This run uses the IHP SG13G2 PDK with a modified .lib file. The gates' delay, capacitance and power values were changed, so the results differ from those of the original IHP SG13G2. The other PDK files (.lef, .gds, wire RC) are unchanged.

### src/rtl/stack_ptr_ctrl.sv
// stack_ptr_ctrl: downward-growing stack pointer with occupancy, bounds checks and sticky error flags
module stack_ptr_ctrl #(
  parameter int W = 16,
  parameter int DEPTH = 8,
  parameter logic [W-1:0] BASE = {{(W-1){1'b1}}, 1'b0},
  parameter int STEP = 2,
  parameter int CW = $clog2(DEPTH + 1)
) (
  input  logic          clk,
  input  logic          rst_n,
  input  logic          push_en,
  input  logic          pop_en,
  input  logic          load_en,
  input  logic [W-1:0]  load_val,
  input  logic          err_clr,
  output logic [W-1:0]  sp,
  output logic [W-1:0]  mem_addr,
  output logic [CW-1:0] count,
  output logic          full,
  output logic          empty,
  output logic          overflow,
  output logic          underflow,
  output logic          range_err
);
  localparam logic [W-1:0]  STEP_W = W'(STEP);
  localparam logic [W-1:0]  LIMIT = BASE - W'(DEPTH * STEP);
  localparam logic [CW-1:0] DEPTH_C = CW'(DEPTH);
  logic [W-1:0]  sp_q, sp_d, diff;
  logic [CW-1:0] count_q, count_d;
  logic          overflow_q, overflow_d, underflow_q, underflow_d, range_err_q, range_err_d;
  logic          legal;
  assign full = count_q == DEPTH_C;
  assign empty = count_q == '0;
  assign sp = sp_q;
  assign count = count_q;
  assign overflow = overflow_q;
  assign underflow = underflow_q;
  assign range_err = range_err_q;
  always_comb begin
    diff = BASE - load_val;
    legal = load_val >= LIMIT && load_val <= BASE && diff % STEP_W == '0;
    sp_d = sp_q;
    count_d = count_q;
    mem_addr = sp_q;
    overflow_d = err_clr ? 1'b0 : overflow_q;
    underflow_d = err_clr ? 1'b0 : underflow_q;
    range_err_d = err_clr ? 1'b0 : range_err_q;
    if (load_en) begin
      if (legal) begin
        sp_d = load_val;
        count_d = CW'(diff / STEP_W);
      end else
        range_err_d = 1'b1;
    end else if (push_en && (!pop_en || empty)) begin
      // push+pop on an empty stack degrades to a plain push
      if (full)
        overflow_d = 1'b1;
      else begin
        mem_addr = sp_q - STEP_W;
        sp_d = sp_q - STEP_W;
        count_d = count_q + 1'b1;
      end
    end else if (pop_en && !push_en) begin
      if (empty)
        underflow_d = 1'b1;
      else begin
        sp_d = sp_q + STEP_W;
        count_d = count_q - 1'b1;
      end
    end
  end
  always_ff @(posedge clk or negedge rst_n) begin
    if (!rst_n) begin
      sp_q <= BASE;
      count_q <= '0;
      overflow_q <= 1'b0;
      underflow_q <= 1'b0;
      range_err_q <= 1'b0;
    end else begin
      sp_q <= sp_d;
      count_q <= count_d;
      overflow_q <= overflow_d;
      underflow_q <= underflow_d;
      range_err_q <= range_err_d;
    end
  end
endmodule
### config.mk
export PLATFORM = ihp-sg13g2
export DESIGN_NAME = stack_ptr_ctrl
export DESIGN_NICKNAME = d
export VERILOG_FILES = /design/src/rtl/stack_ptr_ctrl.sv
export SDC_FILE = /design/constraint.sdc
export NUM_CORES = 1
export LEC_CHECK = 0
export BUFFER_PORTS_ARGS = -buffer_cell sg13g2_buf_2
export CELL_PAD_IN_SITES_DETAIL_PLACEMENT = 0
export CELL_PAD_IN_SITES_GLOBAL_PLACEMENT = 1
export CORE_MARGIN = 20
export CORE_UTILIZATION = 41
export DETAILED_ROUTE_END_ITERATION = 7
export GPL_TIMING_DRIVEN = 0
export LIB_FILES = /design/modified/sg13g2_stdcell_typ_1p20V_25C.lib
export MAX_ROUTING_LAYER = Metal4
export PLACE_DENSITY = 0.89
export SYNTH_ARGS = -nofsm -noshare
export SYNTH_HDL_FRONTEND = slang
export SYNTH_SLANG_ARGS = --single-unit
### constraint.sdc
create_clock -name clk -period 2.4 [get_ports clk]
set_clock_uncertainty 0.2 [all_clocks]
set_input_delay 0.48 -clock clk [delete_from_list [all_inputs] [get_ports clk]]
set_output_delay 0.48 -clock clk [all_outputs]
set_load 0.02 [all_outputs]
### ihp-sg13g2_excerpts/config.mk
# Some lines of ihp-sg13g2/config.mk
# A value set with ?= is a default, which the design's own settings replace.
export DONT_USE_CELLS += \
sg13g2_lgcp_1 \
sg13g2_sighold \
sg13g2_slgcp_1 \
sg13g2_dfrbp_2
export CORE_MARGIN ?= 17.5
export PLACE_DENSITY ?= 0.65
export MIN_ROUTING_LAYER    ?= Metal2
export MAX_ROUTING_LAYER    ?= Metal5
### ihp-sg13g2_excerpts/tech.lef
# Some lines of ihp-sg13g2/lef/sg13g2_tech.lef
LAYER Metal1
  TYPE ROUTING ;
  DIRECTION HORIZONTAL ;
  PITCH 0.42 ;
  WIDTH 0.16 ;
END Metal1
LAYER Metal2
  TYPE ROUTING ;
  DIRECTION VERTICAL ;
  PITCH 0.48 ;
  WIDTH 0.20 ;
END Metal2
LAYER Metal3
  TYPE ROUTING ;
  DIRECTION HORIZONTAL ;
  PITCH 0.42 ;
  WIDTH 0.20 ;
END Metal3
LAYER Metal4
  TYPE ROUTING ;
  DIRECTION VERTICAL ;
  PITCH 0.48 ;
  WIDTH 0.20 ;
END Metal4
LAYER Metal5
  TYPE ROUTING ;
  DIRECTION HORIZONTAL ;
  PITCH 0.42 ;
  WIDTH 0.20 ;
END Metal5
# Some lines of ihp-sg13g2/lef/sg13g2_stdcell.lef
SITE CoreSite
  CLASS CORE ;
  SIZE 0.48 BY 3.78 ;
END CoreSite
### ihp-sg13g2_excerpts/setRC.tcl
# Some lines of ihp-sg13g2/setRC.tcl
# kohm/um and pF/um, for estimates until the routed wires are extracted.
set_layer_rc -layer Metal2 -resistance 2.53519E-03 -capacitance 1.69121E-04
set_layer_rc -layer Metal3 -resistance 1.54329E-03 -capacitance 1.82832E-04
set_layer_rc -layer Metal4 -resistance 6.31424E-04 -capacitance 1.66454E-04
set_layer_rc -layer Metal5 -resistance 6.84051E-04 -capacitance 8.57431E-05
set_wire_rc -signal -resistance 2.07259E-03 -capacitance 1.73072E-04
set_wire_rc -clock -resistance 2.48603E-03 -capacitance 1.44812E-04
### ihp-sg13g2_excerpts/modified/cells.lib
/* modified .lib (not the original values) */
/* An excerpt, not the whole library; the values are the modified ones that the flow read. It holds,
   for a selection of cell families, the type with the most total area after synthesis of run 1. It
   also covers part of the worst setup path after layout of run 1. Some of that path's arcs have
   their delay table, with only the index points near the path's slews and loads. Where several
   tables fit an arc's edges, the slowest sets its delay; tables that set no delay on this path are
   left out. Further tables are examples, with their first few index points only. Other cells,
   attributes and tables are omitted. */
/* /design/modified/sg13g2_stdcell_typ_1p20V_25C.lib (modified) */
library (sg13g2_stdcell_typ_1p20V_25C) {
  delay_model : table_lookup;
  capacitive_load_unit (1,pf);
  leakage_power_unit : "1pW";
  time_unit : "1ns";
  voltage_unit : "1V";
  nom_voltage : 1.2;
  power_lut_template (POWER_7x7ds1) {
    variable_1 : input_transition_time;
    variable_2 : total_output_net_capacitance;
  }
  lu_table_template (TIMING_DELAY_7x7ds1) {
    variable_1 : input_net_transition;
    variable_2 : total_output_net_capacitance;
  }
  power_lut_template (passive_POWER_7x1ds1) {
    variable_1 : input_transition_time;
  }
  cell (sg13g2_a21oi_1) {
    area : 9.072;
    cell_leakage_power : 136.228;
    pin (Y) {
      direction : "output";
      function : "!((A1*A2)+B1)";
    }
    pin (A1) {
      direction : "input";
      capacitance : 0.00271253;
    }
    pin (A2) {
      direction : "input";
      capacitance : 0.00274454;
    }
    pin (B1) {
      direction : "input";
      capacitance : 0.00259046;
    }
  }
  cell (sg13g2_a21oi_2) {
    area : 14.5152;
    pin (Y) {
      direction : "output";
      function : "!((A1*A2)+B1)";
      timing () {
        related_pin : "A1";
        timing_sense : negative_unate;
        timing_type : combinational;
        cell_rise (TIMING_DELAY_7x7ds1) {
          index_1 ("0.0186, 0.0966");
          index_2 ("0.001, 0.0468");
          values ( \
            "0.0362858, 0.151742", \
            "0.0572032, 0.179259" \
          );
        }
      }
    }
    pin (A1) {
      direction : "input";
      capacitance : 0.00523174;
    }
    pin (A2) {
      direction : "input";
      capacitance : 0.00547225;
    }
    pin (B1) {
      direction : "input";
      capacitance : 0.0050761;
    }
  }
  cell (sg13g2_and2_1) {
    area : 9.072;
    cell_leakage_power : 166.508;
    pin (X) {
      direction : "output";
      function : "(A*B)";
      timing () {
        related_pin : "A";
        timing_sense : positive_unate;
        timing_type : combinational;
        cell_rise (TIMING_DELAY_7x7ds1) {
          index_1 ("0.0186, 0.0966");
          index_2 ("0.001, 0.0234");
          values ( \
            "0.0762421, 0.155344", \
            "0.11326, 0.193482" \
          );
        }
      }
    }
    pin (A) {
      direction : "input";
      capacitance : 0.00233916;
    }
    pin (B) {
      direction : "input";
      capacitance : 0.00233323;
    }
  }
  cell (sg13g2_buf_4) {
    area : 14.5152;
    cell_leakage_power : 539.766;
    pin (X) {
      direction : "output";
      function : "A";
    }
    pin (A) {
      direction : "input";
      capacitance : 0.00336896;
    }
  }
  cell (sg13g2_buf_8) {
    area : 23.5872;
    pin (X) {
      direction : "output";
      function : "A";
      timing () {
        related_pin : "A";
        timing_sense : positive_unate;
        timing_type : combinational;
        cell_fall (TIMING_DELAY_7x7ds1) {
          index_1 ("0.0186, 0.0966");
          index_2 ("0.001, 0.1872, 0.312");
          values ( \
            "0.0762794, 0.155587, 0.198805", \
            "0.12124, 0.202011, 0.245302" \
          );
        }
      }
    }
    pin (A) {
      direction : "input";
      capacitance : 0.00779486;
    }
  }
  cell (sg13g2_dfrbpq_1) {
    area : 48.9888;
    cell_leakage_power : 975.086;
    pin (Q) {
      direction : "output";
      function : "IQ";
    }
    pin (CLK) {
      direction : "input";
      capacitance : 0.00268659;
      internal_power () {
        rise_power (passive_POWER_7x1ds1) {
          index_1 ("0.0186, 0.0966, 0.174");
          values ( \
            "0.00839557, 0.00810198, 0.00812204" \
          );
        }
      }
    }
    pin (D) {
      direction : "input";
      capacitance : 0.00137703;
    }
    pin (RESET_B) {
      direction : "input";
      capacitance : 0.00493406;
    }
    ff (IQ,IQN) {
      clear : "RESET_B'";
      clocked_on : "CLK";
      next_state : "D";
    }
  }
  cell (sg13g2_dfrbpq_2) {
    area : 50.8032;
    pin (Q) {
      direction : "output";
      function : "IQ";
      timing () {
        related_pin : "CLK";
        timing_sense : non_unate;
        timing_type : rising_edge;
        cell_fall (TIMING_DELAY_7x7ds1) {
          index_1 ("0.0186, 0.0966");
          index_2 ("0.001, 0.0468");
          values ( \
            "0.170132, 0.233752", \
            "0.20846, 0.272007" \
          );
        }
      }
    }
    pin (CLK) {
      direction : "input";
      capacitance : 0.00269569;
    }
    pin (D) {
      direction : "input";
      capacitance : 0.00138058;
    }
    pin (RESET_B) {
      direction : "input";
      capacitance : 0.0049768;
    }
    ff (IQ,IQN) {
      clear : "RESET_B'";
      clocked_on : "CLK";
      next_state : "D";
    }
  }
  cell (sg13g2_inv_1) {
    area : 5.4432;
    cell_leakage_power : 68.6735;
    pin (Y) {
      direction : "output";
      function : "!(A)";
      timing () {
        related_pin : "A";
        timing_sense : negative_unate;
        timing_type : combinational;
        cell_rise (TIMING_DELAY_7x7ds1) {
          index_1 ("0.0186, 0.0966");
          index_2 ("0.001, 0.0234");
          values ( \
            "0.0228268, 0.0942356", \
            "0.0442151, 0.141391" \
          );
        }
      }
    }
    pin (A) {
      direction : "input";
      capacitance : 0.00206456;
    }
  }
  cell (sg13g2_mux2_1) {
    area : 18.144;
    cell_leakage_power : 327.631;
    pin (X) {
      direction : "output";
      function : "(!S*A0)+(S*A1)";
      timing () {
        related_pin : "A0";
        timing_sense : positive_unate;
        timing_type : combinational;
        cell_rise (TIMING_DELAY_7x7ds1) {
          index_1 ("0.0186, 0.0966");
          index_2 ("0.001, 0.0234");
          values ( \
            "0.0824283, 0.156109", \
            "0.119481, 0.193509" \
          );
        }
      }
    }
    pin (A0) {
      direction : "input";
      capacitance : 0.002002;
    }
    pin (A1) {
      direction : "input";
      capacitance : 0.00207692;
    }
    pin (S) {
      direction : "input";
      capacitance : 0.00363622;
    }
  }
  cell (sg13g2_nand2_1) {
    area : 7.2576;
    cell_leakage_power : 99.1196;
    pin (Y) {
      direction : "output";
      function : "!(A*B)";
    }
    pin (A) {
      direction : "input";
      capacitance : 0.00256848;
    }
    pin (B) {
      direction : "input";
      capacitance : 0.00265053;
    }
  }
  cell (sg13g2_nand2_2) {
    area : 10.8864;
    pin (Y) {
      direction : "output";
      function : "!(A*B)";
      timing () {
        related_pin : "A";
        timing_sense : negative_unate;
        timing_type : combinational;
        cell_fall (TIMING_DELAY_7x7ds1) {
          index_1 ("0.0186, 0.0966");
          index_2 ("0.001, 0.0468");
          values ( \
            "0.0349763, 0.161894", \
            "0.0613169, 0.214055" \
          );
        }
      }
    }
    pin (A) {
      direction : "input";
      capacitance : 0.00497654;
    }
    pin (B) {
      direction : "input";
      capacitance : 0.00508469;
    }
  }
  cell (sg13g2_nor2_1) {
    area : 7.2576;
    cell_leakage_power : 105.313;
    pin (Y) {
      direction : "output";
      function : "!(A+B)";
      timing () {
        related_pin : "A";
        timing_sense : negative_unate;
        timing_type : combinational;
        cell_rise (TIMING_DELAY_7x7ds1) {
          index_1 ("0.0186, 0.0966, 0.174");
          index_2 ("0.001, 0.0234, 0.039");
          values ( \
            "0.0654387, 0.269751, 0.409806", \
            "0.102353, 0.318302, 0.458829", \
            "0.12241, 0.360666, 0.502985" \
          );
        }
      }
    }
    pin (A) {
      direction : "input";
      capacitance : 0.00328393;
    }
    pin (B) {
      direction : "input";
      capacitance : 0.00315258;
    }
  }
  cell (sg13g2_o21ai_1) {
    area : 9.072;
    cell_leakage_power : 229.218;
    pin (Y) {
      direction : "output";
      function : "!((A1+A2)*B1)";
      timing () {
        related_pin : "A1";
        timing_sense : negative_unate;
        timing_type : combinational;
        cell_rise (TIMING_DELAY_7x7ds1) {
          index_1 ("0.0186, 0.0966, 0.174");
          index_2 ("0.001, 0.0234");
          values ( \
            "0.098257, 0.328732", \
            "0.140162, 0.376367", \
            "0.167409, 0.417135" \
          );
        }
      }
      internal_power () {
        related_pin : "B1";
        rise_power (POWER_7x7ds1) {
          index_1 ("0.0186, 0.0966");
          index_2 ("0.001, 0.0234, 0.039");
          values ( \
            "0.0017434, 0.00227209, 0.00226424", \
            "0.00158552, 0.00202911, 0.00206923" \
          );
        }
      }
    }
    pin (A1) {
      direction : "input";
      capacitance : 0.00269724;
    }
    pin (A2) {
      direction : "input";
      capacitance : 0.00267248;
    }
    pin (B1) {
      direction : "input";
      capacitance : 0.0025677;
    }
  }
  cell (sg13g2_or2_1) {
    area : 9.072;
    pin (X) {
      direction : "output";
      function : "(A+B)";
      timing () {
        related_pin : "A";
        timing_sense : positive_unate;
        timing_type : combinational;
        cell_fall (TIMING_DELAY_7x7ds1) {
          index_1 ("0.0186, 0.0966");
          index_2 ("0.001, 0.0234, 0.039");
          values ( \
            "0.12611, 0.214031, 0.263029", \
            "0.16604, 0.255079, 0.30412" \
          );
        }
      }
    }
    pin (A) {
      direction : "input";
      capacitance : 0.00237;
    }
    pin (B) {
      direction : "input";
      capacitance : 0.00220524;
    }
  }
  cell (sg13g2_or4_1) {
    area : 14.5152;
    cell_leakage_power : 223.396;
    pin (X) {
      direction : "output";
      function : "(A+B+C+D)";
    }
    pin (A) {
      direction : "input";
      capacitance : 0.00248434;
    }
    pin (B) {
      direction : "input";
      capacitance : 0.00239726;
    }
    pin (C) {
      direction : "input";
      capacitance : 0.00236581;
    }
    pin (D) {
      direction : "input";
      capacitance : 0.002287;
    }
  }
  cell (sg13g2_xnor2_1) {
    area : 14.5152;
    cell_leakage_power : 334.999;
    pin (Y) {
      direction : "output";
      function : "!(A^B)";
      timing () {
        related_pin : "B";
        timing_sense : positive_unate;
        timing_type : combinational;
        when : "A";
        cell_fall (TIMING_DELAY_7x7ds1) {
          index_1 ("0.0186, 0.0966");
          index_2 ("0.001, 0.0234");
          values ( \
            "0.0690623, 0.156662", \
            "0.0997997, 0.189716" \
          );
        }
      }
      internal_power () {
        related_pin : "B";
        rise_power (POWER_7x7ds1) {
          index_1 ("0.0186, 0.0966, 0.174");
          index_2 ("0.001, 0.0234, 0.039");
          values ( \
            "0.00835239, 0.00831768, 0.00812819", \
            "0.00799834, 0.00816388, 0.00812365", \
            "0.0080042, 0.00817851, 0.00812077" \
          );
        }
      }
    }
    pin (A) {
      direction : "input";
      capacitance : 0.0047223;
    }
    pin (B) {
      direction : "input";
      capacitance : 0.00427418;
    }
  }
}
# results with the modified .lib
# Cells and area after synthesis of run 1, for the excerpt's cell types
[synth_cell_usage]
columns = ["cell", "n", "total_area_um2"]
rows = [
  ["dfrbpq_1", 23, 1126.7],
  ["xnor2_1", 22, 319.3],
  ["o21ai_1", 30, 272.2],
  ["a21oi_1", 27, 244.9],
  ["nand2_1", 28, 203.2],
  ["nor2_1", 21, 152.4],
  ["inv_1", 23, 125.2],
  ["buf_4", 8, 116.1],
  ["and2_1", 10, 90.7],
  ["or4_1", 5, 72.6],
  ["mux2_1", 2, 36.3],
  ["or2_1", 4, 36.3],
  ["buf_8", 1, 23.6],
  ["nand2_2", 2, 21.8],
  ["other types (18)", 86, 932.2],
  ["total", 292, 3773.5],
]

# Cell delays on the worst setup path of the routed design of run 1
# Loads are pin plus wire capacitance. Wire resistance can move a delay away from a plain table lookup.
[layout_launch]
path_kind = "reg2out"
launch_clock_arrival_ns = 0.2521
[layout_arcs]
columns = ["cell", "arc", "edges", "wire_delay_in_ns", "input_transition_ns", "fanout", "output_load_pF", "cell_delay_ns", "t_out_ns"]
rows = [
  ["dfrbpq_2", "CLK to Q", "rise to fall", 0.0000, 0.0687, 2, 0.0132, 0.2116, 0.4637],
  ["buf_8", "A to X", "fall to fall", 0.0002, 0.0340, 2, 0.0103, 0.0892, 0.5530],
  ["or4_1", "D to X", "fall to fall", 0.0001, 0.0242, 1, 0.0094, 0.2381, 0.7912],
  ["buf_8", "A to X", "fall to fall", 0.0001, 0.0826, 4, 0.0277, 0.1246, 0.9160],
  ["a21oi_2", "A1 to Y", "fall to rise", 0.0004, 0.0332, 3, 0.0145, 0.0746, 0.9909],
  ["nand2_2", "A to Y", "rise to fall", 0.0002, 0.0741, 2, 0.0122, 0.0892, 1.0803],
  ["or2_1", "A to X", "fall to fall", 0.0001, 0.0695, 2, 0.0161, 0.2117, 1.2921],
  ["buf_2", "A to X", "fall to fall", 0.0002, 0.0913, 3, 0.0172, 0.1414, 1.4336],
  ["xnor2_1", "B to Y", "fall to fall", 0.0004, 0.0482, 1, 0.0032, 0.0892, 1.5233],
  ["buf_2", "A to X", "fall to fall", 0.0000, 0.0445, 1, 0.0235, 0.1250, 1.6483],
]
[layout_path_end]
t_arrival_ns = 1.6487
t_required_ns = 1.7200
slack_ns = 0.0713

# results with the modified .lib
==> results of run 1 <==
layer usage:
metal | GRT usage | vias up | routed length, um
Metal1 | - | 1236 | -
Metal2 | 0.195 | 1087 | 5390
Metal3 | 0.123 | 96 | 4610
Metal4 | 0.00207 | 0 | 608
Metal5 | - | - | 0
cells in the mapped netlist, types with 2 or more instances:
master | instances | share of area
sg13g2_nor3_1 | 8 | 0.019
sg13g2_nand4_1 | 8 | 0.023
sg13g2_a22oi_1 | 11 | 0.032
sg13g2_nor2_1 | 21 | 0.040
sg13g2_nor4_1 | 4 | 0.012
sg13g2_nor2b_1 | 2 | 0.0048
sg13g2_buf_1 | 5 | 0.0096
sg13g2_or2_1 | 4 | 0.0096
sg13g2_buf_2 | 4 | 0.0096
sg13g2_nand2b_1 | 7 | 0.017
sg13g2_dfrbpq_1 | 23 | 0.30
sg13g2_nand2_2 | 2 | 0.0058
sg13g2_nand3_1 | 18 | 0.043
sg13g2_and3_1 | 2 | 0.0067
sg13g2_nand2_1 | 28 | 0.054
sg13g2_a21o_1 | 10 | 0.034
sg13g2_inv_1 | 23 | 0.033
sg13g2_mux2_1 | 2 | 0.0096
sg13g2_xnor2_1 | 22 | 0.085
sg13g2_o21ai_1 | 30 | 0.072
sg13g2_buf_4 | 8 | 0.031
sg13g2_a21oi_1 | 27 | 0.065
sg13g2_or4_1 | 5 | 0.019
sg13g2_and2_1 | 10 | 0.024
cell families (layout without fill, tap and decap cells):
| group | Yosys count | count (layout) | share of synthesized area |
|---|---|---|---|
| AOI/OAI and AO/OA | 79 | 79 | 0.206 |
| xor gates and xnor gates | 23 | 23 | 0.0885 |
| buffers and inverters | 42 | 146 | 0.101 |
| DFF | 23 | 23 | 0.299 |
| muxes | 2 | 2 | 0.00962 |
| and+or+nand+nor | 123 | 123 | 0.296 |
timing repair:
action | 4_1_cts | 5_1_grt
gates resized for setup | 23 | 15
setup buffers | 15 | 11
setup endpoints to repair | 16 | 22
hold buffers | 0 | 0
pin swaps | 6 | 8
endpoints found under the hold margin | 0 | 0
per-stage QoR:
stage / setup WS, ps / hold WS (ps) / std cells
floorplan: 213 / 115 / 292
global placement: -28.5 / 83.9 / 354
detailed placement: -307 / 93.2 / 369
CTS: -10.4 / 110 / 388
global route: -24.9 / 126 / 396
finish: 71.3 / 102 / 396
worst max path at each step:
| stage | start | end | slack, ps |
|---|---|---|---|
| 6_report | count[3] | mem_addr[6] | 70 |
| 5_1_grt | sp[2] | mem_addr[6] | -20 |
| 4_1_cts | count[3] | mem_addr[2] | -10 |
| 3_5_place_dp | count[0] | mem_addr[15] | -310 |
| 3_3_place_gp | load_val[9] | sp[2] | -30 |
| 2_1_floorplan | count[0] | mem_addr[7] | 210 |
registers in the layout (all words and copies together) (netlist names):
| register | cells |
|---|---|
| underflow | 1 |
| range_err | 1 |
| overflow | 1 |
| count | 4 |
| sp | 16 |
worst max-delay path, cell delays in order (launching register included):
cell and delay (ps):
sg13g2_dfrbpq_2 210, sg13g2_buf_8 90, sg13g2_or4_1 240, sg13g2_buf_8 120, sg13g2_a21oi_2 70, sg13g2_nand2_2 90, sg13g2_or2_1 210, sg13g2_buf_2 140
sg13g2_xnor2_1 90, sg13g2_buf_2 120
where the power goes:
group          switching (uW)  total [uW]  internal (uW)
combinational             375         679            304
clock                    95.2         185           89.9
sequential               85.0         573            488
total                     556        1440            882
area by class of cell:
class                           count  area [sq um]  share of cell area
Multi-Input combinational cell    227          2310               0.483
Sequential cell                    23          1140               0.239
Clock buffer                        6          81.6              0.0171
Inverter                           23           125              0.0262
Timing Repair Buffer              101           876               0.183
Buffer                             16           245              0.0512
==> summary.md, run 1 <==
| Metric | Value |
|---|---|
| Commonest cells after routing, fill and taps aside | sg13g2_buf_2 (70), sg13g2_buf_1 (37), sg13g2_o21ai_1 (30) |
| Reg2reg setup slack | 80 ps |
| Final critical path time including I/O delays and setup | roughly 2300 ps |
| Final setup violation count | 0 |
| Status | finished clean |
| Antenna Diode Count | 0 |
| Area enclosed by the die boundary | 18500 sq um |
| Transition time at the pin with the least slew margin | about 440 ps |
| Clock H-tree levels | 2 |
| Cell Area, Placed | approximately 4400 sq um |
| Static power due to leakage | roughly 0.34 uW |
| Starting Density | 0.436 |
| Post-Synthesis Net Count | approximately 310 |
| Drt wl/cell | 26.8 um |
| Flop and latch count out of synthesis | 23 |
| Final HPWL from detailed placement | 7.89 mm |
| DRC violation total after the first TritonRoute iteration | 144 |
| Root buffer cell | sg13g2_buf_4 |
| Most common cell after layout, fill and taps aside | sg13g2_buf_2 |
| Ports placed on the boundary | 63 |
| Worst-Skew Late Latency | 250 ps |
| NumNets Final | 419 |
| Tap cells | 0 |
| Data required, critical path | around 1700 ps |
| Number of max-cap violations | 0 |
| Number of sinks driven by the clock tree | 23 |
| Startpoint of the worst-slack reg-to-reg timing path | count[3] |
| Clock-pin slew on the worst setup and hold paths | 70 ps |
| Finished Core Util | 0.552 |
| Hold Fails Final Rpt | 0 |
| Fraction of the cycle the final worst path needs | 0.970 |
| Type of the tightest min-delay check | flip-flop to flip-flop |
| Gp weighted congestion | ~0.65 |
| Power density normalized to cell area | 301 nW/um^2 |
| Number of library cell types mapped by synthesis | 32 |
| Via count | 2419 |
| Share of layout cells above drive strength 1 | 0.275 |
| Sequential fraction of the synthesis area | 0.299 |
| Post-route cell area | about 4800 sq um |
| Die width | between 100 and 150 um |
| Worst max-slew margin expressed relative to the limit | 0.823 |
| Crit path max fanout | 4 |
| Remaining design rule violation count | 0 |
| CP Class | flip-flop to output port |
| Register-to-Register Path Depth | 13 |
| Max-fanout violation count | 0 |
| Worst Setup End Kind | output port |
| Category of the worst setup path launch point | flip-flop |
| Sum Neg Setup Slack | 0 ps |
| Die height | 136 um |
| Largest vdd supply drop | ~2700 uV |
| Maximum number of buffers from clock root to sink | 2 |
| Layout-stage area growth over the synthesis result | 26.7% |
| Slew Limit Fails | 0 |
| Worst min-delay path endpoint | sp[0] |
| Startpoint of the worst hold path | sp[0] |
| CTS tree | done |
| Synth Cell Area | 3770 sq um |
| Wire length of the first global-routing pass | roughly 16 mm |
| All-layer global routing usage | 0.108 |
| Arrival time worst endpoint | 1650 ps |
| Worst R2R End | sp[9] |
| Maximum frequency from static timing analysis | 0.429 GHz |
| Number of instances in the synthesized netlist | 292 |
| Maximum number of pins on one net before global-route repair | 9 |
| Count of synthesis-stage warnings from yosys | 1 |
| Residual overflow from global routing | 0 |
| Count of TritonRoute iterations in the first routing pass | 4 |
| Core Footprint | a little under 9000 sq um |
| Count of input and output buffers | between 60 and 70 |
| Antenna violations before repair | 0 |
| Total detailed-routing wirelength | 10.6 mm |
| Post-detailed-route via-to-cell ratio | 6.11 |
| Number of instances on the worst hold path | 1 |
| Synthesized area divided by synthesized cell count | between 10 and 15 sq um |
| TritonCTS buffer count | 5 |
| Antenna Nets Post-Route | 0 |
| Core Rows | 24 |
| Fillers | 528 |
| Vias in the first global route | 2387 |
| Total power of the final layout | 1440 uW |
| Dominant register cell in the synthesized netlist | sg13g2_dfrbpq_1 |
Power figures use the tool's default switching activity.
==> run 2, diff against run 1 <==
Settings changed: SETUP_SLACK_MARGIN set to 0.2.
# results with the modified .lib
==> run 2 against run 1 <==
- the flow now finishes with violations (setup timing)
- global-route usage is 0.24 points higher
- via count up 3.1%
- routed wire length up 3.3%
- critical endpoint unchanged
- largest cell class unchanged
- highest routed layer unchanged
==> summary.md, run 2 (same netlist as run 1, synthesis figures left out) <==
| Metric | Value |
|---|---|
| Layout-stage area growth over the synthesis result | 35.4% |
| Count of input and output buffers | just over 60 |
| Unrepaired setup endpoints after global routing | true |
| Total routed wire length on the Metal2 layer | 5.57 mm |
| Category of the worst setup path launch point | flip-flop |
| Gp weighted congestion | 0.655 |
| Cell Area, Placed | 4450 sq um |
| Metal3 routed WL | about 4.6 mm |
| Final setup slack of the worst path | -75.9 ps |
| Sequential cell area | 1130 sq um |
| Post-route non-filler standard cell count | 416 |
| Static power due to leakage | 0.328 uW |
| Post-detailed-route via-to-cell ratio | between 5 and 6 |
| Fillers | 514 |
| Most common cell after layout, fill and taps aside | sg13g2_buf_2 |
| Clock-pin slew on the worst setup and hold paths | ~50 ps |
| Worst min-delay path endpoint | sp[0] |
| Count of TritonRoute iterations in the first routing pass | 4 |
| Residual overflow from global routing | 0 |
| Wire length of the first global-routing pass | 16.0 mm |
| Reg2reg setup slack | 20 ps |
| Final critical path time including I/O delays and setup | 2480 ps |
| Commonest cells after routing, fill and taps aside | sg13g2_buf_2 (70), sg13g2_buf_1 (47), sg13g2_o21ai_1 (30) |
| Post-Place Cells | 369 |
| Tap cells | 0 |
| Post-route cell area | 5110 sq um |
| Register-to-Register Path Depth | 17 |
| Die width | 136 um |
| Status | finished, violations left |
| TritonCTS buffer count | 5 |
| Maximum number of pins on one net before global-route repair | 9 |
| Worst-Skew Late Latency | 250 ps |
| CTS tree | done |
| Arrival time worst endpoint | ~1800 ps |
| Antenna Nets Post-Route | 0 |
| Slowest cell delay on critical path | 300 ps |
| Share of layout cells above drive strength 1 | 0.274 |
| Die height | 136 um |
| Crit path buf inv count | 5 |
| Ports placed on the boundary | 63 |
| Worst Setup End Kind | output port |
| Data required, critical path | 1720 ps |
| Via count | 2495 |
| Number of max-cap violations | 0 |
| Clock H-tree levels | 2 |
| Maximum frequency from static timing analysis | approximately 0.4 GHz |
| Remaining design rule violation count | 0 |
| Min Hold Slack | 102 ps |
| Number of instances on the worst hold path | 1 |
| Number of sinks driven by the clock tree | 23 |
| Hold Fails Final Rpt | 0 |
| Transition time at the pin with the least slew margin | 443 ps |
| Largest vdd supply drop | 2680 uV |
| Fraction of the cycle the final worst path needs | 1.03 |
| Final setup violation count | 13 |
| Startpoint of the worst hold path | sp[0] |
| Starting Density | 0.436 |
| Largest delay share family, worst path | simple AND/OR/NAND/NOR gates |
| Antenna Diode Count | 0 |
| Metal4 wirelength from detailed routing | between 700 and 800 um |
| Max FFs per register | 16 |
| Final HPWL from detailed placement | 7.89 mm |
| Failing checks | setup timing |
| DRC violation total after the first TritonRoute iteration | ~190 |
| Combined area of the multi-input logic cells | 2320 sq um |
| Max-fanout violation count | 0 |
| NumNets Final | 439 |
| Worst R2R End | sp[3] |
| Antenna violations before repair | 0 |
| Power density normalized to cell area | 290 nW/um^2 |
| Core Footprint | 8670 sq um |
| Root buffer cell | sg13g2_buf_4 |
| Series of cell instances along the critical path | buf_8 > buf_16 > or4_1 > buf_8 > a21oi_2 > nand2_2 > or2_1 > buf_2 > xnor2_1 > buf_2 |
| CP Class | flip-flop to output port |
| Startpoint of the worst-slack reg-to-reg timing path | count[0] |
| Vias in the first global route | 2430 |
| Drt wl/cell | 26.3 um |
| Maximum number of buffers from clock root to sink | 2 |
| Worst max-slew margin expressed relative to the limit | 0.823 |
| Slew Limit Fails | 0 |
| Total detailed-routing wirelength | 11.0 mm |
| All-layer global routing usage | 0.111 |
| Critical Path Slowest Stage Cell | sg13g2_or4_1 |
| Pre-CTS worst setup slack | -307 ps |
| Crit path max fanout | 6 |
| Finished Core Util | 0.590 |
| Core Rows | 24 |
| Type of the tightest min-delay check | flip-flop to flip-flop |
| Area enclosed by the die boundary | 18500 sq um |
run 2: changes by cell type in the layout (fill, tap and decap cells not counted), sizes merged:
cell  delta
buf     +20
run 2: how the worst max path moves through the flow:
stage,startpoint,end,slack [ps],cells past startpoint
final,count[0],mem_addr[6],-80,10
after global routing,count[0],mem_addr[3],-200,10
after global placement,load_val[9],sp[2],-30,8
after floorplan,count[0],mem_addr[7],210,8
after CTS,count[3],mem_addr[15],-90,11
after detailed placement,count[0],mem_addr[15],-310,11
run 2: per-stage QoR:
| step | power (uW) | TNS, ps |
|---|---|---|
| final | 1480 | -724 |
| after global placement | 1170 | -123 |
| after global routing | 1570 | -2380 |
| after CTS | 1430 | -602 |
| after floorplan | 937 | 0 |
| after detailed placement | 1190 | -4110 |
run 2: repair_timing:
| action | in CTS | in global routing |
|---|---|---|
| endpoints found under the setup margin | 31 | 31 |
| cloned | 0 | 0 |
| hold buffers | 0 | 0 |
| pin swaps | 14 | 6 |
| endpoints found under the hold margin | 0 | 0 |
| gates resized for setup | 33 | 14 |
| setup buffers | 29 | 12 |
run 2: where the power goes:
group / internal [uW] / total (uW) / switching (uW)
Clock: 89.9 / 185 / 94.8
Sequential: 482 / 567 / 85.0
Combinational: 345 / 728 / 384
run 2: layout make-up:
| class | instances | area share |
|---|---|---|
| inverter | 23 | 0.0245 |
| buffer | 19 | 0.0600 |
| multi-input combinational | 227 | 0.454 |
| clock buffer | 6 | 0.0160 |
| sequential | 23 | 0.221 |
| timing repair buffer | 118 | 0.225 |
run 2: worst reg2reg max path, stage by stage, from the launching register on:
cell,delay (ps)
sg13g2_dfrbpq_2,200
sg13g2_buf_8,90
sg13g2_buf_16,90
sg13g2_or4_1,300
sg13g2_buf_8,120
sg13g2_a21oi_2,90
sg13g2_buf_1,160
sg13g2_nand3_1,160
sg13g2_buf_1,120
sg13g2_buf_1,70
sg13g2_buf_1,70
sg13g2_buf_1,70
sg13g2_buf_1,70
sg13g2_buf_1,80
sg13g2_buf_1,80
sg13g2_nor2_1,80
sg13g2_o21ai_1,120
sg13g2_o21ai_1,70
run 2: layer usage:
layer,vias to the layer above,track usage,part of all wire
Metal1,1275,-,-
Metal2,1096,0.201,0.51
Metal3,124,0.124,0.42
Metal4,0,0.00310,0.068
Metal5,-,-,0
==> run 3, diff against run 2 <==
==> constraint.sdc (replaced) <==
create_clock -name clk -period 2.4 [get_ports clk]
set_clock_uncertainty 0.2 [all_clocks]
set_input_delay 0.24 -clock clk [delete_from_list [all_inputs] [get_ports clk]]
set_output_delay 0.24 -clock clk [all_outputs]
set_load 0.02 [all_outputs]
# results with the modified .lib
==> run 3 against run 2 <==
- die area unchanged
- cell count shrank 2.2%
- sequential power about the same
- the flow now finishes without violations
- critical path depth grew 1
- largest cell class unchanged
- highest routed layer unchanged
- flip-flop and latch count is the same
- via count down 2.0%
- global-route usage fell by 0.16 points
- sequential share of layout area up 0.31 points
- power down 0.52%
- worst setup slack gained 220 ps
- largest power group unchanged
- non-clock buffer count is 9 lower
==> summary.md, run 3 (same netlist as run 1, synthesis figures left out) <==
| Metric | Value |
|---|---|
| Critical path depth | 11 |
| Via count | between 2000 and 2500 |
| CTS tree | done |
| Post-detailed-route via-to-cell ratio | roughly 6.0 |
| Crit path buf inv count | 6 |
| Root buffer cell | sg13g2_buf_4 |
| Critical Path Slowest Stage Cell | sg13g2_or4_1 |
| Core Rows | 24 |
| Antenna Nets Post-Route | 0 |
| Total detailed-routing wirelength | 10.8 mm |
| Slew Limit Fails | 0 |
| Post-Place Cells | 369 |
| Max-fanout violation count | 0 |
| Max FFs per register | 16 |
| Arrival time worst endpoint | roughly 1800 ps |
| Static power due to leakage | 0.333 uW |
| Commonest cells after routing, fill and taps aside | sg13g2_buf_2 (70), sg13g2_buf_1 (38), sg13g2_o21ai_1 (30) |
| Final critical path time including I/O delays and setup | 2250 ps |
| Most Frequent Cell on Critical Path | sg13g2_buf_8 |
| Clock-pin slew on the worst setup and hold paths | 70 ps |
| Die width | 136 um |
| Transition time at the pin with the least slew margin | between 400 and 500 ps |
| Cell Area, Placed | 4450 sq um |
| Ports placed on the boundary | 63 |
| Most common cell after layout, fill and taps aside | sg13g2_buf_2 |
| Residual overflow from global routing | 0 |
| Gp weighted congestion | ~0.65 |
| Fillers | 516 |
| Post-route cell area | 5040 sq um |
| All-layer global routing usage | 0.109 |
| Number of max-cap violations | 0 |
| Wire length of the first global-routing pass | ~16 mm |
| Total power of the final layout | about 1500 uW |
| Final setup violation count | 0 |
| Die height | 136 um |
| Register-to-Register Path Depth | 12 |
| Series of cell instances along the critical path | buf_8 > buf_16 > or4_1 > buf_8 > a21oi_2 > buf_8 > buf_16 > and2_2 > nand3_1 > xnor2_1 > buf_2 |
| Metal4 wirelength from detailed routing | 683 um |
| Worst setup startpoint | count[0] |
| Worst R2R End | sp[15] |
| Core Footprint | a little under 9000 sq um |
| Worst max-slew margin expressed relative to the limit | 0.811 |
| Hold Fails Final Rpt | 0 |
| Remaining design rule violation count | 0 |
| Antenna violations before repair | 0 |
| TritonCTS buffer count | 5 |
| Metal3 routed WL | 4.62 mm |
| Reg2reg setup slack | 180 ps |
| Share of layout cells above drive strength 1 | 0.285 |
| Area enclosed by the die boundary | about 18000 sq um |
| Antenna Diode Count | 0 |
| Clock H-tree levels | 2 |
| Slowest cell delay on critical path | 300 ps |
| Final HPWL from detailed placement | between 7 and 8 mm |
| Largest vdd supply drop | 2670 uV |
| Tap cells | 0 |
| CP Class | flip-flop to output port |
| Drt wl/cell | approximately 26 um |
| Number of sinks driven by the clock tree | 23 |
| Starting Density | 0.436 |
| Startpoint of the worst-slack reg-to-reg timing path | count[0] |
| Type of the tightest min-delay check | input pin to flip-flop |
| Layout-stage area growth over the synthesis result | 33.5% |
| Unrepaired setup endpoints after global routing | true |
| Maximum frequency from static timing analysis | 0.444 GHz |
| Data required, critical path | 1960 ps |
| Worst-Skew Late Latency | 250 ps |
| Post-route non-filler standard cell count | between 400 and 500 |
| Finished Core Util | 0.581 |
| Power density normalized to cell area | 292 nW/um^2 |
| Status | finished clean |
| Count of input and output buffers | 62 |
| Sum Neg Setup Slack | 0 ps |
| Crit path max fanout | 6 |
| Maximum number of buffers from clock root to sink | 2 |
| Total routed wire length on the Metal2 layer | roughly 5.5 mm |
| Critical path destination | mem_addr[15] |
| Fraction of the cycle the final worst path needs | 0.938 |
| Worst Setup End Kind | output port |
| Largest delay share family, worst path | buffers and inverters |
| Category of the worst setup path launch point | flip-flop |
| Count of TritonRoute iterations in the first routing pass | 4 |
| Vias in the first global route | approximately 2400 |
| Maximum number of pins on one net before global-route repair | 9 |
| DRC violation total after the first TritonRoute iteration | 147 |
| NumNets Final | 430 |
==> run 3: cell count changes in the layout (fill, tap and decap cells not counted), sizes merged <==
| cell | delta |
|---|---|
| buf | -10 |
| dlygate4sd3 | +1 |
==> run 3: repair_timing <==
item                                   4_1_cts  5_1_grt
setup endpoints to repair                   30       29
pin swaps                                    6       11
endpoints found under the hold margin        1        0
gates resized for setup                     27       19
setup buffers                               15       16
hold buffers                                 1        0
==> run 3: per-layer routing <==
layer   share of wire  track usage
Metal4          0.063      0.00181
Metal3           0.43        0.123
Metal5              0            -
Metal2           0.51        0.198
==> run 3: power breakdown <==
part / internal [uW] / switching [uW]
clock network: 90.0 / 96.6
registers: 482 / 86.5
logic: 338 / 379
==> run 3: how the worst min path moves through the flow <==
stage / from / end / slack, ps / cells after the start
after floorplan: sp[13] / sp[13] / 110 / 1
after global placement: sp[0] / sp[0] / 80 / 1
after detailed placement: sp[0] / sp[0] / 90 / 1
after CTS: load_val[4] / sp[4] / 80 / 4
after global routing: load_val[4] / sp[4] / 70 / 4
final: load_val[4] / sp[4] / 60 / 4
==> run 3: worst reg2reg max path: stages, from the launching register on <==
cell             delay (ps)
sg13g2_dfrbpq_2         200
sg13g2_buf_8             90
sg13g2_buf_16            90
sg13g2_or4_1            300
sg13g2_buf_8            120
sg13g2_a21oi_2           80
sg13g2_buf_1            130
sg13g2_buf_4            130
sg13g2_buf_2            160
sg13g2_nand3_1          170
sg13g2_o21ai_1          200
sg13g2_nand2_1          110
sg13g2_a22oi_1           90
==> run 3: final cells by class <==
type                    instances  area [sq um]  share of cell area
inverters                      23           125              0.0248
plain buffers                  19           307              0.0609
clock buffers                   6          81.6              0.0162
multi-input cells             227          2330               0.462
repair buffers                109          1070               0.212
flip-flops and latches         23          1130               0.224
==> run 3: stage by stage <==
stage / hold slack [ps] / setup slack, ps
2_1_floorplan: 115 / 453
3_3_place_gp: 83.9 / 211
3_5_place_dp: 93.2 / -66.7
4_1_cts: 75.2 / 121
5_1_grt: 73.3 / 24.7
6_report: 64.8 / 149
